--- config.mk ---
export PLATFORM = asap7
export DESIGN_NAME = cell_burst_injector
export DESIGN_NICKNAME = d
export VERILOG_FILES = /design/src/rtl/cell_burst_injector.sv
export SDC_FILE = /design/constraint.sdc
export NUM_CORES = 1
export LEC_CHECK = 0
export BUFFER_PORTS_ARGS = -buffer_cell BUFx2_ASAP7_75t_R
export CORE_ASPECT_RATIO = 0.9
export CORE_MARGIN = 0.75
export CORE_UTILIZATION = 25
export CORNER = BC
export CTS_CLUSTER_SIZE = 40
export DETAILED_ROUTE_END_ITERATION = 16
export PLACE_DENSITY = 0.47
export SLEW_MARGIN = 20
export SYNTH_ARGS = -nofsm -noshare
export SYNTH_HDL_FRONTEND = slang
export SYNTH_SLANG_ARGS = --single-unit
--- constraint.sdc ---
# times in ps, capacitances in fF
create_clock -name clk -period 314 [get_ports clk]
set_clock_uncertainty 20 [all_clocks]
set_input_delay 15.7 -clock clk [delete_from_list [all_inputs] [get_ports clk]]
set_output_delay 15.7 -clock clk [all_outputs]
set_load 0.5 [all_outputs]
--- src/rtl/cell_burst_injector.sv ---
// rtl/cell_burst_injector.sv - cell-link interposer that injects bursts of FA packets
//
// Sits between the CCW/CW AXI-Stream TX sources and the Aurora cores. A rising
// edge on fa_strobe starts a burst of burst_len packets on the link chosen by
// out_ccw. The generator waits for an upstream packet boundary, stalls the
// upstream source while it owns the link, honours downstream tready and only
// switches ownership between packets. When idle it is a pure passthrough.
//
// Optional feature: define CELL_BURST_INJECTOR_SEQ_DATA_EN to fill payload
// words with {pkt_sent_cnt, 8'h00, word_index}; otherwise payload is zero.
//
// Ports:
//   clk, rst_n                          clock, asynchronous active-low reset
//   fa_strobe                           burst trigger (rising edge)
//   out_ccw                             link select at trigger (1 = CCW, 0 = CW)
//   burst_len[7:0]                      packets per burst, sampled at trigger
//   CELL_CCW_AXI_STREAM_TX_*_in/_out    CCW upstream in / downstream out stream
//   CELL_CW_AXI_STREAM_TX_*_in/_out     CW upstream in / downstream out stream
//   busy                                burst in progress
//   pkt_sent_cnt[15:0]                  packets injected since reset (wraps)
//   strobe_miss                         sticky: trigger seen while busy

module cell_burst_injector #(
  parameter logic [4:0]  CELL_INDEX     = 5'd0,
  parameter int unsigned PKT_SIZE_WORDS = 5,
  parameter logic [15:0] MAGIC          = 16'hA5BE,
  parameter logic [8:0]  FOFB_BASE      = 9'd0,
  parameter int unsigned GAP_CYCLES     = 0,
  parameter logic [31:0] FAKE_CRC       = 32'hADADFACE
) (
  input  logic        clk,
  input  logic        rst_n,
  input  logic        fa_strobe,
  input  logic        out_ccw,
  input  logic [7:0]  burst_len,

  input  logic [31:0] CELL_CCW_AXI_STREAM_TX_tdata_in,
  input  logic        CELL_CCW_AXI_STREAM_TX_tlast_in,
  input  logic        CELL_CCW_AXI_STREAM_TX_tvalid_in,
  output logic        CELL_CCW_AXI_STREAM_TX_tready_out,
  output logic [31:0] CELL_CCW_AXI_STREAM_TX_tdata_out,
  output logic        CELL_CCW_AXI_STREAM_TX_tlast_out,
  output logic        CELL_CCW_AXI_STREAM_TX_tvalid_out,
  input  logic        CELL_CCW_AXI_STREAM_TX_tready_in,

  input  logic [31:0] CELL_CW_AXI_STREAM_TX_tdata_in,
  input  logic        CELL_CW_AXI_STREAM_TX_tlast_in,
  input  logic        CELL_CW_AXI_STREAM_TX_tvalid_in,
  output logic        CELL_CW_AXI_STREAM_TX_tready_out,
  output logic [31:0] CELL_CW_AXI_STREAM_TX_tdata_out,
  output logic        CELL_CW_AXI_STREAM_TX_tlast_out,
  output logic        CELL_CW_AXI_STREAM_TX_tvalid_out,
  input  logic        CELL_CW_AXI_STREAM_TX_tready_in,

  output logic        busy,
  output logic [15:0] pkt_sent_cnt,
  output logic        strobe_miss
);

  localparam logic [7:0]  LAST_WORD = 8'(PKT_SIZE_WORDS - 1);
  localparam logic [15:0] GAP_LAST  = 16'((GAP_CYCLES > 0) ? (GAP_CYCLES - 1) : 0);

  typedef enum logic [1:0] {
    IDLE,
    WAIT_BOUNDARY,
    SEND,
    GAP
  } state_t;

  state_t      state_q, state_d;
  logic        sel_ccw_q, sel_ccw_d;
  logic [7:0]  burst_len_q, burst_len_d;
  logic [7:0]  pkt_idx_q, pkt_idx_d;
  logic [7:0]  word_q, word_d;
  logic [15:0] gap_cnt_q, gap_cnt_d;
  logic [15:0] pkt_cnt_q, pkt_cnt_d;
  logic        miss_q, miss_d;
  logic        strobe_q;
  logic        in_pkt_ccw_q, in_pkt_ccw_d;
  logic        in_pkt_cw_q, in_pkt_cw_d;

  logic        strobe_rise;
  logic        sel_in_pkt;
  logic        sel_tready;
  logic        override;
  logic        decide;
  logic        take_ccw;
  logic        take_cw;
  logic        last_word;
  logic [8:0]  fofb;
  logic [31:0] gen_tdata;
  logic        ccw_beat;
  logic        cw_beat;

  assign strobe_rise = fa_strobe & ~strobe_q;
  assign sel_in_pkt  = sel_ccw_q ? in_pkt_ccw_q : in_pkt_cw_q;
  assign sel_tready  = sel_ccw_q ? CELL_CCW_AXI_STREAM_TX_tready_in
                                 : CELL_CW_AXI_STREAM_TX_tready_in;
  assign override    = (state_q == SEND);

  // Cycle in which the link is claimed at a packet boundary. Upstream is
  // already held off here so no new upstream packet can start on the very
  // edge where the generator takes over.
  assign decide = ~sel_in_pkt &
                  ((state_q == WAIT_BOUNDARY) ||
                   ((state_q == GAP) && (gap_cnt_q == GAP_LAST)));

  assign take_ccw  = (override | decide) & sel_ccw_q;
  assign take_cw   = (override | decide) & ~sel_ccw_q;
  assign last_word = (word_q == LAST_WORD);
  assign fofb      = FOFB_BASE + {1'b0, pkt_idx_q};

  always_comb begin
    gen_tdata = 32'h0;
    if (word_q == 8'd0) begin
      gen_tdata = {MAGIC, 1'b1, CELL_INDEX, 1'b0, fofb};
    end else if (last_word) begin
      gen_tdata = FAKE_CRC;
    end else begin
`ifdef CELL_BURST_INJECTOR_SEQ_DATA_EN
      gen_tdata = {pkt_cnt_q, 8'h00, word_q};
`else
      gen_tdata = 32'h0;
`endif
    end
  end

  // Link output muxes: generator while owning the link, passthrough otherwise.
  assign CELL_CCW_AXI_STREAM_TX_tdata_out  = take_ccw ? gen_tdata : CELL_CCW_AXI_STREAM_TX_tdata_in;
  assign CELL_CCW_AXI_STREAM_TX_tlast_out  = take_ccw ? last_word : CELL_CCW_AXI_STREAM_TX_tlast_in;
  assign CELL_CCW_AXI_STREAM_TX_tvalid_out = take_ccw ? override  : CELL_CCW_AXI_STREAM_TX_tvalid_in;
  assign CELL_CCW_AXI_STREAM_TX_tready_out = take_ccw ? 1'b0      : CELL_CCW_AXI_STREAM_TX_tready_in;

  assign CELL_CW_AXI_STREAM_TX_tdata_out   = take_cw ? gen_tdata : CELL_CW_AXI_STREAM_TX_tdata_in;
  assign CELL_CW_AXI_STREAM_TX_tlast_out   = take_cw ? last_word : CELL_CW_AXI_STREAM_TX_tlast_in;
  assign CELL_CW_AXI_STREAM_TX_tvalid_out  = take_cw ? override  : CELL_CW_AXI_STREAM_TX_tvalid_in;
  assign CELL_CW_AXI_STREAM_TX_tready_out  = take_cw ? 1'b0      : CELL_CW_AXI_STREAM_TX_tready_in;

  assign ccw_beat = CELL_CCW_AXI_STREAM_TX_tvalid_in & CELL_CCW_AXI_STREAM_TX_tready_out;
  assign cw_beat  = CELL_CW_AXI_STREAM_TX_tvalid_in & CELL_CW_AXI_STREAM_TX_tready_out;

  assign busy         = (state_q != IDLE);
  assign pkt_sent_cnt = pkt_cnt_q;
  assign strobe_miss  = miss_q;

  always_comb begin
    in_pkt_ccw_d = in_pkt_ccw_q;
    in_pkt_cw_d  = in_pkt_cw_q;
    if (ccw_beat) in_pkt_ccw_d = ~CELL_CCW_AXI_STREAM_TX_tlast_in;
    if (cw_beat)  in_pkt_cw_d  = ~CELL_CW_AXI_STREAM_TX_tlast_in;
  end

  always_comb begin
    state_d     = state_q;
    sel_ccw_d   = sel_ccw_q;
    burst_len_d = burst_len_q;
    pkt_idx_d   = pkt_idx_q;
    word_d      = word_q;
    gap_cnt_d   = gap_cnt_q;
    pkt_cnt_d   = pkt_cnt_q;
    miss_d      = miss_q | (strobe_rise & (state_q != IDLE));

    case (state_q)
      IDLE: begin
        if (strobe_rise && (burst_len != 8'd0)) begin
          sel_ccw_d   = out_ccw;
          burst_len_d = burst_len;
          pkt_idx_d   = 8'd0;
          word_d      = 8'd0;
          state_d     = WAIT_BOUNDARY;
        end
      end
      WAIT_BOUNDARY: begin
        if (decide) state_d = SEND;
      end
      SEND: begin
        if (sel_tready) begin
          if (last_word) begin
            word_d    = 8'd0;
            pkt_cnt_d = pkt_cnt_q + 16'd1;
            pkt_idx_d = pkt_idx_q + 8'd1;
            if ((pkt_idx_q + 8'd1) == burst_len_q) begin
              state_d = IDLE;
            end else if (GAP_CYCLES > 0) begin
              gap_cnt_d = 16'd0;
              state_d   = GAP;
            end
          end else begin
            word_d = word_q + 8'd1;
          end
        end
      end
      GAP: begin
        // The final gap cycle doubles as the boundary check so the idle
        // spacing between packets is exactly GAP_CYCLES.
        if (gap_cnt_q == GAP_LAST) begin
          state_d = decide ? SEND : WAIT_BOUNDARY;
        end else begin
          gap_cnt_d = gap_cnt_q + 16'd1;
        end
      end
      default: state_d = IDLE;
    endcase
  end

  always_ff @(posedge clk or negedge rst_n) begin
    if (!rst_n) begin
      state_q      <= IDLE;
      sel_ccw_q    <= 1'b0;
      burst_len_q  <= 8'd0;
      pkt_idx_q    <= 8'd0;
      word_q       <= 8'd0;
      gap_cnt_q    <= 16'd0;
      pkt_cnt_q    <= 16'd0;
      miss_q       <= 1'b0;
      strobe_q     <= 1'b0;
      in_pkt_ccw_q <= 1'b0;
      in_pkt_cw_q  <= 1'b0;
    end else begin
      state_q      <= state_d;
      sel_ccw_q    <= sel_ccw_d;
      burst_len_q  <= burst_len_d;
      pkt_idx_q    <= pkt_idx_d;
      word_q       <= word_d;
      gap_cnt_q    <= gap_cnt_d;
      pkt_cnt_q    <= pkt_cnt_d;
      miss_q       <= miss_d;
      strobe_q     <= fa_strobe;
      in_pkt_ccw_q <= in_pkt_ccw_d;
      in_pkt_cw_q  <= in_pkt_cw_d;
    end
  end

endmodule

==> impl_results.md, run 1 <==
* Crit Path Max Fanout at 8
* Syn. warnings at 1
* Multi-input gate area at between 30 and 40 sq um
* CTS tree: done
* Setup violators final at 0
* Synth cell types at 28
* Commonest non-fill, non-tap cell in the layout: BUFx2
* Critical path class: reg -> out
* Most frequent cells in the layout: 222 x BUFx2, 71 x AO21x1, 63 x DFFASRHQNx1, 63 x TIEHIx1, 40 x AND2x2
* CTS H-Tree Depth at 3
* Buffers on Ports at about 170
* Rel. slew slack at 31.3%
* Type of the worst min-delay path: in -> async
* Status: finished, final reports clean
* Total Wirelength at 1.64 mm
* RR Endpoint: in_pkt_cw_q
* Crit path launch type: flop
* Shortest period the worst path allows at about 300 ps
* Chip Width at 17.6 um
* First drt pass iteration count at 4
* WP data arrival at around 270 ps
* Hpwl dp at ~1.2 mm
* FF+latch count, synth at 63
* Reg clk slew, reported paths at 18 ps
* CP Depth at 7
* VDD IR max at 2250 uV
* Reg2reg setup slack at 18 ps
* Final Hold Violating Endpoints at 0
* Critical Path RT at between 200 and 300 ps
* Antenna Nets Post-Route at 0
* CP top delay family: simple AND/OR/NAND/NOR gates
* Setup TNS at 0 ps
* Buffer depth of the longest clock path at 2
* Clock Tree Root: BUFx4
* Vias in the first global route at approximately 4.8k
* TritonCTS buffer count at 9
* WP buf/inv at 1
* Total of max-cap violations at 0
* Pwr/cell area at roughly 9100 mW/mm^2
* Max Slew Vio Count at 0
* Layout cell share with drive strength beyond 1 at between 50 and 60%
* Global-route wire length before repair at between 2 and 2.5 mm
* Worst slew pin tran at 220 ps
* Synth top area share at 41.1%
* Post-synthesis sequential area ratio at approximately 41%
* Leakage power at ~0.051 uW
* Initial Util at roughly 25%
* Slowest stage cell, crit path: DFFASRHQNx1
* Worst stage delay on the critical path at 56 ps
* Filler Cells Inserted at approximately 1.1k
* Clk sinks at 63
* IO Pins at 170
* Crit end category: output port
* Global-route usage over all layers at around 6.8%
* FP Rows at 53
* Area growth syn-to-layout at 42.7%
* N_diodes at 0
* Core area at 230 sq um
* Synth area leader: DFFASRHQNx1
* Register-to-Register Path Depth at 11
* Period utilization at a little over nine tenths
* Largest net degree at the start of global routing at 64
* Later-pin clock latency in the skew report at about 48 ps
* Final net count at approximately 800
* RSZ-0062 raised after global routing: false
* Drt drc at 0
* Total Power at about 750 uW
* Die area at roughly 280 sq um
* Routed length per instance at 1.98 um
* Initial drt markers at 110
* Fmax at 3300 MHz
* Post-Syn Area at between 50 and 60 sq um
* Cells after synthesis at approximately 420
* Die H at ~16 um
* GRT overflow at 0
* Via count at between 5k and 6k
* Syn avg cell area at approximately 0.14 sq um
* Top cells by area, synth: DFFASRHQNx1 41%, AO21x1 11%, XNOR2x2 6.6%, AND2x2 6.0%, XOR2x2 4.7%
* Storage cell area at between 20 and 25 sq um
* Critical-path cell list: AND4x1 > AND4x2 > OR2x6 > AND2x2 > AND3x2 > AO22x1 > BUFx2
* DR vias/cell at ~6.3
* Reg-to-reg startpoint: gap_cnt_q[3]
* RePlAce Congestion at roughly 0.55
==> cell type report <==
| class | count | area share [%] |
|---|---|---|
| well taps | 106 | 3.73 |
| clock inverters | 7 | 1.06 |
| flip-flops and latches | 63 | 28.8 |
| repair buffers | 240 | 21.8 |
| inverters | 37 | 1.97 |
| multi-input cells | 301 | 38.2 |
| clock buffers | 9 | 1.11 |
| tie cells | 63 | 3.32 |
==> registers in the layout, summed over array words and instances (netlist names) <==
name          flops
word_q            8
sel_ccw_q         1
pkt_idx_q         8
in_pkt_cw_q       1
burst_len_q       8
state_q           2
pkt_sent_cnt     16
in_pkt_ccw_q      1
gap_cnt_q        16
strobe_q          1
strobe_miss       1
==> worst max path at each step <==
stage                  from                             endpoint
6_report       gap_cnt_q[3]  CELL_CCW_AXI_STREAM_TX_tdata_out[5]
5_1_grt        gap_cnt_q[3]  CELL_CCW_AXI_STREAM_TX_tdata_out[3]
4_1_cts        gap_cnt_q[0]  CELL_CCW_AXI_STREAM_TX_tdata_out[5]
3_5_place_dp     state_q[1]                        gap_cnt_q[15]
3_3_place_gp     state_q[1]                        gap_cnt_q[15]
2_1_floorplan    state_q[1]                        gap_cnt_q[15]
==> logic make-up (layout without fill, tap and decap cells) <==
| group | after synthesis | count (layout) | share of synthesized area (%) |
|---|---|---|---|
| simple gates | 144 | 144 | 22.9 |
| compound gates | 116 | 116 | 19.9 |
| flops | 63 | 63 | 41.1 |
| buf+inv | 52 | 293 | 4.67 |
| xor+xnor | 41 | 41 | 11.3 |
| other cells | 1 | 63 | 0.0753 |
==> report_power, final <==
part	total [uW]	switching, uW	leakage [uW]	internal (uW)
registers	300	39.8	0.00706	260
logic	233	98.2	0.0427	135
clock network	218	134	0.00120	84.4
total	751	272	0.0510	479
==> Yosys cell counts <==
master       count
AND2x2          40
AND3x1          18
AND4x1           8
AND5x1           1
AO21x1          71
AO221x1          2
AO22x1           7
AO32x1           3
AOI211x1         1
AOI21x1          7
BUFx2           15
DFFASRHQNx1     63
INVx1           37
NAND2x1         14
NAND3x1          1
NOR2x1          15
NOR3x1           1
OA211x2          4
OA21x2           9
OAI21x1         11
OAI22x1          1
OR2x2            7
OR3x1           21
OR4x1            9
OR5x1            9
TIEHIx1          1
XNOR2x2         24
XOR2x2          17
==> metrics by stage <==
step / cell area [sq um] / utilization (%) / worst slack (ps) / hold slack, ps / instances
after floorplan: 60.8 / - / 26.9 / -21.2 / 479
after global placement: 75.9 / 33.1 / 29.4 / -1.98 / 748
final: 82.9 / 36.1 / 11.0 / 0.673 / 826
after global routing: 82.9 / 36.1 / 1.04 / 2.01 / 826
after detailed placement: 75.9 / 33.1 / 28.0 / -1.96 / 748
after CTS: 82.3 / 35.9 / 1.32 / 1.38 / 820
==> worst register-to-register path, stage by stage (launching register included) <==
cell         delay, ps
DFFASRHQNx1         56
AND4x1              27
AND4x2              32
BUFx3               18
OAI21x1             17
BUFx3               30
AND3x1              21
NAND2x1              9
BUFx2               14
OA21x2              15
BUFx2               12
BUFx2               12
==> repair_timing <==
| action | 4_1_cts | 5_1_grt |
|---|---|---|
| hold buffers | 53 | 0 |
| pin swaps | 1 | 2 |
| setup buffers | 3 | 5 |
| gates cloned | 0 | 1 |
| hold endpoints to repair | 37 | 0 |
| endpoints found under the setup margin | 59 | 47 |
| resized for setup | 12 | 3 |
==> routing by layer <==
layer,GRT usage (%),wire length [um],vias to the layer above
M2,15.7,656,2834
M3,13.4,726,344
M6,0,0,0
M4,2.41,199,59
M1,-,-,1978
M7,0,0,-
M5,1.95,52,2
(Power assumes the default switching activity.)
==> inputs of run 2 (changes only) <==
==> constraint.sdc (replaced) <==
# times in ps, capacitances in fF
create_clock -name clk -period 300 [get_ports clk]
set_clock_uncertainty 20 [all_clocks]
set_input_delay 15 -clock clk [delete_from_list [all_inputs] [get_ports clk]]
set_output_delay 15 -clock clk [all_outputs]
set_load 0.5 [all_outputs]
==> impl_results.md, run 2 (same netlist as run 1, synthesis figures left out) <==
* Status: finished, final reports clean
* VDD IR max at roughly 3000 uV
* Die H at 16.0 um
* Fmax at roughly 3400 MHz
* Antenna Nets Post-Route at 0
* RSZ-0062 raised after global routing: true
* Global-route wire length before repair at 2.49 mm
* CTS tree: done
* Most frequent cells in the layout: 229 x BUFx2, 71 x AO21x1, 63 x DFFASRHQNx1, 63 x TIEHIx1, 38 x AND2x2
* Via count at about 5.3k
* Hold_sp: CELL_CCW_AXI_STREAM_TX_tlast_in
* Reg-to-reg startpoint: gap_cnt_q[2]
* Period utilization at roughly 97%
* Max Slew Vio Count at 0
* Placed cell count at about 750
* Setup TNS at 0 ps
* Dpl ws at approximately 23 ps
* Later-pin clock latency in the skew report at 47 ps
* Hpwl dp at ~1.3 mm
* Final Hold Violating Endpoints at 0
* Drt drc at 0
* GRT overflow at 0
* Layout cell share with drive strength beyond 1 at between 50% and 60%
* Largest net degree at the start of global routing at 40
* Pwr/cell area at 9360 mW/mm^2
* DR vias/cell at roughly 6.3
* Final net count at about 820
* Die area at 280 sq um
* Area growth syn-to-layout at 45.6%
* Commonest non-fill, non-tap cell in the layout: BUFx2
* RePlAce Congestion at around 0.54
* TritonCTS buffer count at 9
* First drt pass iteration count at 3
* Clock Tree Root: BUFx4
* Worst slew pin tran at 133 ps
* IO Pins at 170
* Rel. slew slack at about three fifths
* Type of the worst min-delay path: in -> reg
* WP data arrival at 255 ps
* Crit Path Max Fanout at 7
* Critical path class: reg -> out
* Fin cells at 845
* Core area at roughly 230 sq um
* FP Rows at 53
* Total Wirelength at about 1.7 mm
* CTS H-Tree Depth at 3
* Placed cell area at around 76 sq um
* Final WS setup at approximately 9.5 ps
* Buffers on Ports at 169
* Clk sinks at 63
* N_diodes at 0
* Global-route usage over all layers at 7.04%
* Leakage power at ~0.054 uW
* Initial Util at between 20% and 30%
* Beginning of the critical path: gap_cnt_q[14]
* Shortest period the worst path allows at between 200 and 300 ps
* Filler Cells Inserted at 1146
* Vias in the first global route at between 4k and 5k
* Crit path launch type: flop
* Routed length per instance at slightly below 2 um
* Buffer depth of the longest clock path at 2
* Chip Width at between 15 and 20 um
* Final core utilization at a little under two fifths
* Crit end category: output port
* Design area at 84.6 sq um
* Reg clk slew, reported paths at 17 ps
* Initial drt markers at ~150
* Critical Path RT at 265 ps
* Setup violators final at 0
* Total of max-cap violations at 0
## run 2: changes by cell type in the layout (fill, tap and decap cells not counted), sizes merged
| cell | before | now |
|---|---|---|
| BUF | 249 | 273 |
| INV | 43 | 39 |
| CKINVDC | 1 | 0 |
## run 2: worst paths after layout
kind                                                            end  slack [ps]  cells past startpoint
worst max-delay path            CELL_CCW_AXI_STREAM_TX_tdata_out[2]          10                      8
worst min-delay path                                   in_pkt_ccw_q           5                      6
worst max register to register                        gap_cnt_q[15]          10                      7
max in group asynchronous                                 word_q[7]         216                      5
worst min register to register                          strobe_miss          29                      2
min in group asynchronous                             gap_cnt_q[14]           7                      6
## run 2: cell type report
cell class,count,area (sq um),area share (%)
multi-input cells,301,31.8,37.6
flip-flops and latches,63,23.9,28.2
repair buffers,260,19.9,23.5
well taps,106,3.09,3.66
tie cells,63,2.76,3.26
inverters,37,1.63,1.93
clock buffers,13,1.37,1.62
clock inverters,2,0.190,0.224
## run 2: where the power goes
part | total, uW | internal, uW | switching, uW | leakage, uW
Sequential | 312 | 272 | 39.2 | 0.00706
Combinational | 250 | 143 | 107 | 0.0455
Clock | 230 | 111 | 119 | 0.00119
Total | 792 | 526 | 265 | 0.0538
## run 2: per-layer routing
layer	routed length (um)	up-vias	GRT usage [%]
M7	0	-	0
M6	0	0	0
M5	45	0	1.86
M4	214	51	2.78
M3	741	333	13.5
M2	651	2897	16.3
M1	-	2017	-
## run 2: worst max-delay path, cell delays in order, from the launching register on
cell and delay, ps:
DFFASRHQNx1 48, AND4x1 25, AND4x2 30, BUFx6f 15, OAI21x1 20, BUFx6f 23
AND2x2 15, AO21x1 15, BUFx2 13
## run 2: what timing repair did
| action | in CTS | in global routing |
|---|---|---|
| endpoints found under the hold margin | 53 | 1 |
| resized for setup | 14 | 2 |
| endpoints found under the setup margin | 62 | 65 |
| setup buffers | 17 | 5 |
| pin swaps | 0 | 2 |
| hold buffers | 56 | 1 |
| cloned | 0 | 0 |
## run 2: through the flow
step           hold slack [ps]  power, uW
2_1_floorplan            -21.9        482
3_3_place_gp             -2.03        552
3_5_place_dp             -2.09        553
4_1_cts                  0.184        797
5_1_grt                   1.73        824
6_report                  5.35        792
==> inputs of run 3 (changes only) <==
==> constraint.sdc (replaced) <==
# times in ps, capacitances in fF
create_clock -name clk -period 300 [get_ports clk]
set_clock_uncertainty 20 [all_clocks]
set_input_delay 30 -clock clk [delete_from_list [all_inputs] [get_ports clk]]
set_output_delay 30 -clock clk [all_outputs]
set_load 0.5 [all_outputs]
==> impl_results.md, run 3 (same netlist as run 1, synthesis figures left out) <==
* Pwr/cell area at ~9300 mW/mm^2
* Layout cell share with drive strength beyond 1 at between 50% and 60%
* Via count at 5302
* CTS tree: done
* Hpwl dp at about 1.3 mm
* FP Rows at 53
* WP data arrival at between 200 and 250 ps
* Fmax at between 3000 and 4000 MHz
* Later-pin clock latency in the skew report at ~48 ps
* Initial Util at between 20% and 30%
* M3 routed WL at 766 um
* Seq pwr share at between 30% and 40%
* Filler Cells Inserted at ~1.2k
* Vias in the first global route at between 4k and 5k
* Global-route wire length before repair at roughly 2.5 mm
* Critical path class: reg -> out
* Rel. slew slack at about 30%
* RePlAce Congestion at ~0.54
* Gate power share at between 30% and 40%
* Total Wirelength at ~1.7 mm
* Total of max-cap violations at 0
* Register-to-Register Path Depth at 8
* Die H at roughly 16 um
* DR vias/cell at 6.22
* Crit end category: output port
* Fin cells at 852
* Worst slew pin tran at about 220 ps
* Most frequent cells in the layout: 188 x BUFx2, 71 x AO21x1, 67 x BUFx3, 63 x DFFASRHQNx1, 63 x TIEHIx1
* VDD IR max at approximately 2600 uV
* Clock Tree Root: BUFx4
* Initial drt markers at 90
* First drt pass iteration count at 2
* Period utilization at 99.8%
* Global-route usage over all layers at roughly 7.1%
* Clk network pwr share at 29.7%
* GRT overflow at 0
* IO Pins at between 150 and 200
* Wl on M2 at between 600 and 700 um
* Status: finished, final reports clean
* Commonest non-fill, non-tap cell in the layout: BUFx2
* Drt drc at 0
* Clk sinks at 63
* M4 wire len at about 230 um
* Reg2reg setup slack at roughly 5.0 ps
* Core area at approximately 230 sq um
* CTS H-Tree Depth at 3
* Leakage power at about 0.058 uW
* Setup violators final at 0
* Final net count at roughly 800
* Die area at about 280 sq um
* Hold WS at between 6 and 7 ps
* Shortest period the worst path allows at approximately 300 ps
* Int Pwr at 527 uW
* N_diodes at 0
* Crit Path Max Fanout at 8
* Buffers on Ports at approximately 170
* Antenna Nets Post-Route at 0
* Type of the worst min-delay path: in -> async
* Area growth syn-to-layout at 49.5%
* TritonCTS buffer count at 9
* Sw frac at 34.8%
* Final Hold Violating Endpoints at 0
* Chip Width at about 18 um
* Critical Path RT at around 250 ps
* Max Slew Vio Count at 0
* Buffer depth of the longest clock path at 2
* Reg clk slew, reported paths at roughly 18 ps
* Psw at 282 uW
* Largest net degree at the start of global routing at 64
* Routed length per instance at roughly 2 um
* Crit path launch type: flop
* Placed cell count at between 700 and 800
* RSZ-0062 raised after global routing: true
## run 3: cell types whose count changed in the layout (fill, tap and decap cells not counted), sizes merged
cell and delta:
INV +4, NOR2 +2, OAI21 +1
## run 3: worst paths after layout
check,start,end
worst min-delay path,rst_n,pkt_idx_q[0]
min in group clk,burst_len[6],burst_len_q[6]
max in group asynchronous,rst_n,pkt_sent_cnt[10]
worst max register to register,state_q[1],gap_cnt_q[15]
worst min register to register,strobe_miss,strobe_miss
worst max-delay path,gap_cnt_q[2],CELL_CCW_AXI_STREAM_TX_tdata_out[1]
## run 3: final cells by class
cell class | count | area (sq um) | area share, %
clock buffers | 10 | 1.15 | 1.33
inverters | 37 | 1.65 | 1.90
clock inverters | 6 | 0.525 | 0.605
repair buffers | 263 | 20.8 | 24.0
multi-input cells | 304 | 32.9 | 37.9
well taps | 106 | 3.09 | 3.56
tie cells | 63 | 2.76 | 3.17
flip-flops and latches | 63 | 23.9 | 27.5
## run 3: power groups by stage
stage | clock (uW) | combinational (uW) | sequential, uW
after detailed placement | 0 | 232 | 320
after CTS | 245 | 243 | 313
after global placement | 0 | 232 | 319
final | 240 | 256 | 312
after global routing | 257 | 267 | 316
after floorplan | 0 | 175 | 307
## run 3: worst max-delay path: stages (launching register included)
cell and delay, ps:
DFFASRHQNx1 49, AND4x1 24, AND4x2 30, BUFx6f 16
OAI21x1 16, BUFx6f 21, AND2x4 14, AO21x1 16
BUFx3 13
## run 3: timing repair
action                                  in CTS  in global routing
cloned                                       4                  3
endpoints found under the hold margin       13                  1
endpoints found under the setup margin      69                 66
hold buffers                                37                  1
pin swaps                                   11                  7
gates resized for setup                     29                 30
setup buffers                               23                 18
## run 3: routing by layer
layer  vias to the layer above  GRT usage, %  share of wire (%)
M1                        2034             -                  -
M2                        2864          16.1                 39
M3                         345          13.9                 45
M4                          59          2.54                 13
M5                           0          1.95                3.1
M6                           0             0                  0
M7                           -             0                  0
## run 3: metrics by stage
| stage | setup TNS, ps | util [%] | total power [uW] | worst slack [ps] | instance area, sq um |
|---|---|---|---|---|---|
| 2_1_floorplan | 0 | - | 482 | 12.9 | 60.8 |
| 6_report | 0 | 37.8 | 809 | 0.528 | 86.8 |
| 3_5_place_dp | 0 | 33.1 | 551 | 16.9 | 76.1 |
| 3_3_place_gp | 0 | 33.1 | 551 | 20.3 | 76.1 |
| 5_1_grt | -206 | 37.8 | 840 | -8.25 | 86.8 |
| 4_1_cts | -97.9 | 36.6 | 801 | -4.46 | 83.9 |
